`config.mk`:
```
export PLATFORM = ihp-sg13g2
export DESIGN_NAME = load_unit
export DESIGN_NICKNAME = d
export VERILOG_FILES = /design/src/rtl/load_unit.sv
export SDC_FILE = /design/constraint.sdc
export NUM_CORES = 1
export LEC_CHECK = 0
export CAP_MARGIN = 20
export CORE_AREA = 22 22 97 129
export CTS_CLUSTER_SIZE = 4
export DETAILED_ROUTE_END_ITERATION = 6
export DIE_AREA = 0 0 119 151
export DONT_BUFFER_PORTS = 1
export PLACE_DENSITY = 0.77
export SLEW_MARGIN = 30
export SYNTH_ARGS = -nofsm -noshare
export SYNTH_HDL_FRONTEND = slang
export SYNTH_SLANG_ARGS = --single-unit
```
`constraint.sdc`:
```
create_clock -name clk_in -period 1.3 [get_ports clk_in]
set_input_delay 0.13 -clock clk_in [delete_from_list [all_inputs] [get_ports clk_in]]
set_output_delay 0.13 -clock clk_in [all_outputs]
set_load 0.005 [all_outputs]
```
`src/rtl/load_unit.sv`:
```
// load_unit: one-deep load stage between the load buffer and the ROB/CDB.
// It accepts a load, reads the data BRAM with a fixed latency, then aligns
// and extends the returned word. The result is held on a valid/ready port
// until it is accepted. Flush squashes the load that is in flight.
// Optional feature: define MISALIGN_CHECK_EN to add res_misalign_out.
module load_unit #(
    parameter int unsigned ROB_IX      = 2,
    parameter int unsigned ADDR_W      = 10,
    parameter int unsigned MEM_LATENCY = 2
) (
    input  logic              clk_in,
    input  logic              rst_in,
    input  logic              flush_in,
    input  logic              lb_valid_in,
    input  logic [31:0]       lb_addr_in,
    input  logic [ROB_IX:0]   lb_rob_ix_in,
    input  logic [2:0]        lb_funct3_in,
    output logic              read_out,
    output logic              mem_en_out,
    output logic [ADDR_W-1:0] mem_addr_out,
    input  logic [31:0]       mem_rdata_in,
    output logic              res_valid_out,
    input  logic              res_ready_in,
    output logic [31:0]       res_data_out,
`ifdef MISALIGN_CHECK_EN
    output logic              res_misalign_out,
`endif
    output logic [ROB_IX:0]   res_rob_ix_out
);

    localparam int unsigned CNT_W = (MEM_LATENCY > 1) ? $clog2(MEM_LATENCY) : 1;

    typedef enum logic [1:0] {
        S_IDLE = 2'd0,
        S_WAIT = 2'd1,
        S_RESP = 2'd2
    } state_t;

    state_t            state_q, state_d;
    logic [CNT_W-1:0]  cnt_q, cnt_d;
    logic [1:0]        off_q, off_d;
    logic [2:0]        f3_q, f3_d;
    logic [ROB_IX:0]   rob_q, rob_d;
    logic              valid_q, valid_d;
    logic [31:0]       data_q, data_d;
`ifdef MISALIGN_CHECK_EN
    logic              mis_q, mis_d;
`endif
    logic              accept_c;
    logic              unused_addr;

    // Align and extend a returned BRAM word according to load type and byte offset.
    function automatic logic [31:0] fmt_load(input logic [31:0] w, input logic [2:0] f3,
                                             input logic [1:0] off);
        logic [7:0]  b;
        logic [15:0] h;
        b = w[{off, 3'b000} +: 8];
        h = off[1] ? w[31:16] : w[15:0];
        case (f3)
            3'b000:  fmt_load = {{24{b[7]}}, b};
            3'b100:  fmt_load = {24'd0, b};
            3'b001:  fmt_load = {{16{h[15]}}, h};
            3'b101:  fmt_load = {16'd0, h};
            default: fmt_load = w;
        endcase
    endfunction

`ifdef MISALIGN_CHECK_EN
    // Halfwords need an even offset; words (and unknown types, treated as words) need offset 0.
    function automatic logic is_misaligned(input logic [2:0] f3, input logic [1:0] off);
        case (f3)
            3'b000, 3'b100: is_misaligned = 1'b0;
            3'b001, 3'b101: is_misaligned = off[0];
            default:        is_misaligned = (off != 2'b00);
        endcase
    endfunction
`endif

    // Accept only when idle, not flushing and out of reset; the BRAM read fires in the same cycle.
    assign accept_c     = rst_in && (state_q == S_IDLE) && lb_valid_in && !flush_in;
    assign read_out     = accept_c;
    assign mem_en_out   = accept_c;
    assign mem_addr_out = lb_addr_in[ADDR_W+1:2];
    assign unused_addr  = ^{lb_addr_in[31:ADDR_W+2]};

    // Next-state and datapath: defaults hold, flush overrides everything.
    always_comb begin
        state_d = state_q;
        cnt_d   = cnt_q;
        off_d   = off_q;
        f3_d    = f3_q;
        rob_d   = rob_q;
        valid_d = valid_q;
        data_d  = data_q;
`ifdef MISALIGN_CHECK_EN
        mis_d   = mis_q;
`endif
        case (state_q)
            S_IDLE: begin
                if (accept_c) begin
                    off_d   = lb_addr_in[1:0];
                    f3_d    = lb_funct3_in;
                    rob_d   = lb_rob_ix_in;
                    cnt_d   = CNT_W'(MEM_LATENCY - 1);
                    state_d = S_WAIT;
                end
            end
            S_WAIT: begin
                if (cnt_q == '0) begin
                    data_d  = fmt_load(mem_rdata_in, f3_q, off_q);
`ifdef MISALIGN_CHECK_EN
                    mis_d   = is_misaligned(f3_q, off_q);
`endif
                    valid_d = 1'b1;
                    state_d = S_RESP;
                end else begin
                    cnt_d = cnt_q - CNT_W'(1);
                end
            end
            S_RESP: begin
                if (res_ready_in) begin
                    valid_d = 1'b0;
`ifdef MISALIGN_CHECK_EN
                    mis_d   = 1'b0;
`endif
                    state_d = S_IDLE;
                end
            end
            default: state_d = S_IDLE;
        endcase
        if (flush_in) begin
            state_d = S_IDLE;
            cnt_d   = '0;
            valid_d = 1'b0;
`ifdef MISALIGN_CHECK_EN
            mis_d   = 1'b0;
`endif
        end
    end

    // State and result registers with asynchronous active-low reset.
    always_ff @(posedge clk_in or negedge rst_in) begin
        if (!rst_in) begin
            state_q <= S_IDLE;
            cnt_q   <= '0;
            off_q   <= '0;
            f3_q    <= '0;
            rob_q   <= '0;
            valid_q <= 1'b0;
            data_q  <= '0;
`ifdef MISALIGN_CHECK_EN
            mis_q   <= 1'b0;
`endif
        end else begin
            state_q <= state_d;
            cnt_q   <= cnt_d;
            off_q   <= off_d;
            f3_q    <= f3_d;
            rob_q   <= rob_d;
            valid_q <= valid_d;
            data_q  <= data_d;
`ifdef MISALIGN_CHECK_EN
            mis_q   <= mis_d;
`endif
        end
    end

    assign res_valid_out  = valid_q;
    assign res_data_out   = data_q;
    assign res_rob_ix_out = rob_q;
`ifdef MISALIGN_CHECK_EN
    assign res_misalign_out = mis_q;
`endif

endmodule

```
After elaboration in Yosys (flattened, before gate mapping)
Index checks and enable logic that the tools add are counted.
{"block": "classes", "n_addsub": 1, "n_eq_ne": 8, "n_shift": 1, "muxes": 15, "n_bitwise": 1, "reduce_logical": 13}
{"operator": "$pmux 32 s4", "count": 1}
{"operator": "$shiftx 32x6->8", "count": 1}
{"operator": "$mux 16", "count": 1}
{"operator": "$ne 3x3->1 const B", "count": 3}
{"operator": "$mux 2", "count": 4}
{"operator": "$eq 3x3->1 const B", "count": 2}
{"operator": "$mux 1", "count": 6}
{"operator": "$pmux 2 s3", "count": 1}
{"operator": "$reduce_and 2->1", "count": 3}
{"operator": "$reduce_and 3->1", "count": 2}
{"operator": "$reduce_bool 3->1", "count": 2}
{"operator": "$pmux 1 s2", "count": 2}
{"operator": "$eq 3x1->1 const B", "count": 1}
{"operator": "$logic_and 1x1->1", "count": 3}
{"operator": "$logic_not 3->1", "count": 1}
{"operator": "$eq 2x1->1 const B", "count": 1}
{"operator": "$eq 2x2->1 const B", "count": 1}
{"operator": "$logic_not 2->1", "count": 1}
{"operator": "$logic_not 1->1", "count": 1}
{"operator": "$not 1->1", "count": 1}
{"operator": "$sub 1x1->1 const B", "count": 1}
{"block": "word_totals", "regBits": 44, "inputBits": 75, "out_inout_bits": 48}

Longest topological paths before layout
Gate-level depths: netlist of the first run.
{"block": "depth", "ltp_word": 7, "depth_mapped": 7}

Least setup slack after synthesis of the first run
No wires, ideal clock.
{"block": "synth_path", "kind": "reg-to-reg", "start": "register off_q[0]", "end": "register data_q[3] (netlist: res_data_out[3])", "arrival_time_ns": 0.869, "required_time_ns": 1.175, "setup_slack_ns": 0.306, "stages_incl_launch_ff": 7, "synth_period_minus_slack_ns": 0.994, "cell_sequence": "dfrbpq_1 > nor2b_1 > buf_4 > buf_8 > mux2_1 > a221oi_1 > o21ai_1"}
{"block": "synth_via", "elab_chain_len": 2}
{"element": "start: declaration", "line": "41", "source": "logic [1:0] off_q, off_d;"}
{"element": "start signal: assignment", "line": "146", "source": "off_q <= '0;"}
{"element": "start signal: assignment", "line": "157", "source": "off_q <= off_d;"}
{"element": "$shiftx 32x6->8", "line": "57", "source": "b = w[{off, 3'b000} +: 8];"}
{"element": "$pmux 32 s4", "line": "59", "source": "case (f3)"}
{"element": "end signal: assignment", "line": "161", "source": "data_q <= data_d;"}
{"element": "end: declaration", "line": "45", "source": "logic [31:0] data_q, data_d;"}
Every way passes these cells.
A chain may end at the register's enable or synchronous reset.

Worst setup path after layout of the first run
{"block": "layout_path", "start": "register off_q[0]", "end": "register data_q[4] (netlist: res_data_out[4])"}
Same word-level chain as after synthesis.

==> qor.txt, run 1 <==
Outcome: complete, no violations
Yosys reg bits: 44
DR vias/cell: 6.90
Cts bufs inserted: 9
CP Capture Type: register
Seq/Total Area, Yosys: 47.5%
Util after Layout: 61.4%
Leakage Power: 217 nW
Drt wl/cell: 32.2 um
All-Layer GR Usage: 7.89%
Peak supply drop: 0.00491 V
Fin crit share: 93.3%
GP Congestion: 0.558
Worst min-delay path class: in2async
HPWL Detailed: 7.77 mm
Total die area: 0.0180 mm^2
Synth area leader: dfrbpq_1
Die height: 151 um
CTS tree: built
Iteration-0 DRC Markers: 138
Arrival time worst endpoint: 1.32 ns
Synth Cell Area: 0.00454 mm^2
Post-synth top cells: dfrbpq_1 (44), nand2_1 (32), a221oi_1 (26)
Ant diodes: 0
Max-Cap Viols: 0
FF-to-FF path depth: 5
Most common cell in the netlist: dfrbpq_1
Sequential power share: 67.3%
Power Density: 803 mW/mm^2
PortBufs: 0
Fraction of layout cells with a size suffix above 1: 5.54%
Initial antenna violation count: 0
Grt total ovfl: 0
Yosys Warn Count: 1
Fmax: 824 MHz
Worst R2R Start: off_q[0]$_DFFE_PN0P_
Reg2Reg Setup Slack: 0.09 ns
Maximum number of pins on one net before global-route repair: 46
Pre-antenna DRT Iters: 4
Pins over their fanout limit: 0
First-pass GRT wire length: 14.8 mm
Sw Share: 22.6%
Area grow syn2layout: 7.20%
Top cells by area, synth: dfrbpq_1 (48%), a221oi_1 (8.3%), mux2_1 (7.6%)
WP data required: 1.40 ns
H-tree Lvls: 3
Core Area: 0.00793 mm^2
Slew HR: 89.8%
Final setup fails: 0
Layout net count: 380
Cell-internal power: 0.00302 W
Clock Power Share: 14.1%
R2R Path End: res_data_out[4]$_DFFE_PN0P_
Root buffer cell: buf_4
DRC: 0
Switching power: 0.000884 W
Hold Fails Final Rpt: 0
Worst Path Class, Setup: reg2reg
Num rows: 28
Post-Syn Instances: 280
Cell variety after synth: 22
Fillers: 414
Number of global-route vias before repair: 2081
RSZ-0062 raised after global routing: no
Worst Tran Pin Value: 0.256 ns
Critical Path Start Type: register
Initial core utilization: 57.3%
Combinational share of power: 18.6%
Setup_tns: 0 ns
DRT Wirelength: 9.89 mm
Mean Syn Cell Area: 16.2 um^2
Die W: 119 um
Total number of vias: 2117
Clk buf depth: 2
IO Count: 123
Skew-Pair Late Insertion Delay: 0.22 ns
CP max FO: 8
Worst Clk Skew: 0.00449 ns
Top-area cell type share of the netlist area: 47.5%
Clock-pin slew on the worst setup and hold paths: 0.04 ns
Min cycle time layout: 1.21 ns
Total nets after synthesis: 355
Max Transition Viols Final: 0
TAP cells: 0
Post-route ant nets: 0
CTS Sinks: 44
Main synth FF type: dfrbpq_1
==> flip-flops by register name, indices dropped and copies added, names as in the netlist <==
register / count
cnt_q: 1
res_data_out: 32
res_valid_out: 1
res_rob_ix_out: 3
f3_q: 3
off_q: 2
state_q: 2
==> routing by layer <==
metal   vias to the layer above  wire length [um]  global-route usage (%)
Metal5                        -                24                       0
Metal4                        2               493                   0.220
Metal1                     1070                 -                       -
Metal3                       69              4500                    11.9
Metal2                      976              4880                    20.7
==> placed cells by master (no fill, tap or decap), types with 5 or more instances in the layout <==
master         Yosys  layout
and4_1             8       8
inv_1             16      20
mux2_1            19      19
a22oi_1            9       9
nor2_1            20      20
buf_2              8       5
nor2b_1           11      11
a221oi_1          26      26
and2_1            16      16
nand3_1           18      18
buf_1             20      29
a21oi_1            9       9
buf_4              3       9
dfrbpq_1          44      44
nand2_1           32      32
o21ai_1           12      12
dlygate4sd3_1      0      11
==> cells by family after synthesis <==
logic type             after synthesis  synth area share, %
multiplexers                        19                 7.60
flip-flops                          44                 47.5
AO/OA/AOI/OAI                       56                 14.7
buffers and inverters               49                 8.72
AND/OR/NAND/NOR                    112                 21.5
==> final cells by class <==
class | instances | area [um^2] | share of cell area [%]
clock inverters | 4 | 21.8 | 0.448
repair buffers | 47 | 483 | 9.92
inverters | 16 | 87.1 | 1.79
clock buffers | 9 | 131 | 2.69
flip-flops and latches | 44 | 2160 | 44.3
multi-input cells | 187 | 1990 | 40.8
==> timing repair <==
action	CTS	global route
endpoints found under the hold margin	10	5
hold buffers	8	3
setup buffers	0	2
setup endpoints to repair	0	9
resized for setup	0	0
==> through the flow <==
| step | cell area (um^2) | hold slack, ns | setup slack, ns | total power [W] | cells |
|---|---|---|---|---|---|
| 6_report | 4860 | 0.00898 | 0.0866 | 0.00391 | 307 |
| 4_1_cts | 4780 | 0.0114 | 0.0816 | 0.00392 | 302 |
| 2_1_floorplan | 4540 | 0.183 | 0.306 | 0.00314 | 280 |
| 5_1_grt | 4860 | 0.000133 | 0.0105 | 0.00411 | 307 |
| 3_3_place_gp | 4500 | 0.188 | 0.111 | 0.00332 | 281 |
| 3_5_place_dp | 4500 | 0.187 | 0.108 | 0.00335 | 281 |
==> worst max-delay path by stage <==
stage               cells past startpoint              startpoint                          end  slack (ns)
floorplan                               6    off_q[0]$_DFFE_PN0P_  res_data_out[3]$_DFFE_PN0P_        0.31
global placement                        5    off_q[0]$_DFFE_PN0P_  res_data_out[4]$_DFFE_PN0P_        0.11
detailed placement                      5    off_q[0]$_DFFE_PN0P_  res_data_out[4]$_DFFE_PN0P_        0.11
CTS                                     5    off_q[0]$_DFFE_PN0P_  res_data_out[4]$_DFFE_PN0P_        0.08
global route                            7  state_q[0]$_DFFE_PN0P_  res_data_out[4]$_DFFE_PN0P_        0.01
finish                                  5    off_q[0]$_DFFE_PN0P_  res_data_out[4]$_DFFE_PN0P_        0.09
==> worst max-delay path, stage by stage (launching register included) <==
cell and delay, ns:
dfrbpq_1 0.22, nor2b_1 0.25, buf_2 0.20, mux2_1 0.18, a221oi_1 0.16, o21ai_1 0.09
==> power groups by stage <==
stage	clock network (W)	logic (W)	registers, W
after CTS	0.000571	0.000698	0.00266
after global routing	0.000616	0.000814	0.00268
final	0.000553	0.000726	0.00263
after global placement	0	0.000652	0.00267
after detailed placement	0	0.000674	0.00268
after floorplan	0	0.000601	0.00254
(Power assumes the default switching activity.)
==> run 2: changes to the inputs <==
--- a/config.mk
+++ b/config.mk
@@ -12,6 +12,7 @@
 export DIE_AREA = 0 0 119 151
 export DONT_BUFFER_PORTS = 1
 export PLACE_DENSITY = 0.77
+export REMOVE_ABC_BUFFERS = 1
 export SLEW_MARGIN = 30
 export SYNTH_ARGS = -nofsm -noshare
 export SYNTH_HDL_FRONTEND = slang
==> qor.txt, run 2 (same netlist as run 1, synthesis figures left out) <==
Failing checks: fanout limit
Drt wl/cell: 33.9 um (+5.3%)
CP max FO: 6 (-2)
FF-to-FF path depth: 5 (unchanged)
Skew-Pair Late Insertion Delay: 0.24 ns (+0.02 ns)
Maximum number of pins on one net before global-route repair: 29 (-37%)
Total number of vias: 2244 (+6.0%)
Final WS setup: 0.112 ns (+0.0255 ns)
Arrival time worst endpoint: 1.29 ns (-0.03 ns)
HPWL Detailed: 8.05 mm (+3.6%)
Reg2Reg Setup Slack: 0.11 ns (+0.03 ns)
Die height: 151 um (unchanged)
Min cycle time layout: 1.19 ns (-0.0255 ns)
Pre-antenna DRT Iters: 4 (unchanged)
Metal4 routed WL: 416 um (-16%)
Hold Startpoint: mem_rdata_in[25]
Worst slack at placement: 0.138 ns (+0.0294 ns)
Fraction of layout cells with a size suffix above 1: 5.33% (-0.21 points)
CP bufs+invs: 1 (unchanged)
First-pass GRT wire length: 15.7 mm (+5.6%)
CTS Sinks: 44 (unchanged)
Core Area: 0.00793 mm^2 (unchanged)
Fmax: 842 MHz (+2.1%)
Slew HR: 86.4% (-3.4 points)
DRC: 0 (unchanged)
Final setup fails: 0 (unchanged)
Pins over their fanout limit: 2 (+2)
DR vias/cell: 7.03 (+2.0%)
WP data required: 1.40 ns (about the same)
TAP cells: 0 (unchanged)
Outcome: finished with violations
Post-route cell area: 0.00505 mm^2 (+3.7%)
Root buffer cell: buf_4
Iteration-0 DRC Markers: 129 (-6.5%)
R2R Path End: res_data_out[22]$_DFFE_PN0P_
Fin crit share: 91.4% (-2.0 points)
All-Layer GR Usage: 8.42% (+0.53 points)
Ant diodes: 0 (unchanged)
CP endpoint: res_data_out[22]$_DFFE_PN0P_
Worst Clk Skew: 0.00913 ns (+0.00464 ns)
Worst min-delay path class: in2reg
Layout net count: 392 (+3.2%)
Num rows: 28 (unchanged)
Clock-pin slew on the worst setup and hold paths: 0.05 ns (about the same)
CTS tree: built
CP Depth: 5 (unchanged)
Total die area: 0.0180 mm^2 (unchanged)
H-tree Lvls: 3 (unchanged)
Cts bufs inserted: 9 (unchanged)
Max Transition Viols Final: 0 (unchanged)
Area grow syn2layout: 11.2%
Crit. Startpoint: off_q[1]$_DFFE_PN0P_
Initial core utilization: 57.3% (unchanged)
Clk buf depth: 2 (unchanged)
Max reg flops: 32 (unchanged)
CP Capture Type: register
Initial antenna violation count: 0 (unchanged)
Most common cell after layout, fill and taps aside: dfrbpq_1
RSZ-0062 raised after global routing: no
Critical-path cell list: mux2_1, nand2_1, and4_1, buf_1, a221oi_1
IO Count: 123 (unchanged)
Worst R2R Start: off_q[1]$_DFFE_PN0P_
Metal3 WL: 4.69 mm (+4.2%)
Peak supply drop: 0.00660 V (+34%)
Post-route ant nets: 0 (unchanged)
Critical Path Start Type: register
Worst Path Class, Setup: reg2reg
Max-Cap Viols: 0 (unchanged)
Metal2 Routed Length: 5.72 mm (+17%)
Grt total ovfl: 0 (unchanged)
GP Congestion: 0.509 (-8.7%)
Slowest cell on the critical path: and4_1
PortBufs: 0 (unchanged)
Die W: 119 um (unchanged)
Worst Tran Pin Value: 0.340 ns (+0.0842 ns)
Max stage delay on crit path: 0.26 ns (about the same)
Number of global-route vias before repair: 2138 (+2.7%)
Most frequent cells in the layout: dfrbpq_1 (44), nand2_1 (32), buf_1 (28)
Hold Fails Final Rpt: 0 (unchanged)
Area after detailed placement: 0.00448 mm^2 (-0.40%)
Leakage Power: 212 nW (-2.4%)
Power Density: 789 mW/mm^2 (-1.8%)
Crit-path leading delay family: simple AND/OR/NAND/NOR gates
DRT Wirelength: 10.8 mm (+9.4%)
-- run 2: cell count changes in the layout (fill, tap and decap cells not counted), sizes merged --
| cell | change |
|---|---|
| buf | -1 |
| dlygate4sd3 | +13 |
-- run 2: metrics by stage --
stage                     utilization (%)  TNS [ns]  total power [W]  hold slack (ns)  instances
after floorplan                         -    -15.13          0.00307            0.183        247
after global placement               56.6         0          0.00333            0.185        280
after detailed placement             56.6         0          0.00337            0.189        280
after CTS                            61.0         0          0.00398          0.00218        305
after global routing                 63.7         0          0.00418          0.00125        319
final                                63.7         0          0.00398           0.0244        319
-- run 2: what timing repair did --
| item | in CTS | in global routing |
|---|---|---|
| hold buffers | 12 | 12 |
| setup endpoints to repair | 0 | 3 |
| gates resized for setup | 0 | 2 |
| hold endpoints to repair | 12 | 11 |
| setup buffers | 0 | 0 |
-- run 2: report_power, final --
group          internal (W)  switching, W
Clock              0.000264      0.000317
Combinational      0.000377      0.000405
Sequential          0.00239      0.000231
Total               0.00303      0.000953
-- run 2: per-layer routing --
| layer | GRT usage (%) | share of wire [%] | vias up |
|---|---|---|---|
| Metal1 | - | - | 1098 |
| Metal2 | 23.4 | 53 | 1081 |
| Metal3 | 11.9 | 43 | 65 |
| Metal4 | 0 | 3.8 | 0 |
| Metal5 | 0 | 0 | - |
-- run 2: final cells by class --
type / count / area (um^2)
flip-flops and latches: 44 / 2160
clock buffers: 9 / 131
fillers: 393 / 2880
repair buffers: 59 / 664
inverters: 16 / 87.1
clock inverters: 4 / 21.8
multi-input cells: 187 / 1990
-- run 2: worst min-delay path by stage --
| stage | cells past startpoint | end |
|---|---|---|
| floorplan | 1 | res_valid_out$_DFFE_PN0P_ |
| global placement | 1 | res_valid_out$_DFFE_PN0P_ |
| detailed placement | 1 | res_valid_out$_DFFE_PN0P_ |
| CTS | 1 | f3_q[0]$_DFFE_PN0P_ |
| global route | 2 | res_data_out[25]$_DFFE_PN0P_ |
| finish | 2 | res_data_out[25]$_DFFE_PN0P_ |
-- run 2: worst reg2reg max path, stage delays in order (launching register included) --
cell and delay, ns:
dfrbpq_1 0.25, mux2_1 0.20, nand2_1 0.05, and4_1 0.26, buf_1 0.17, a221oi_1 0.12
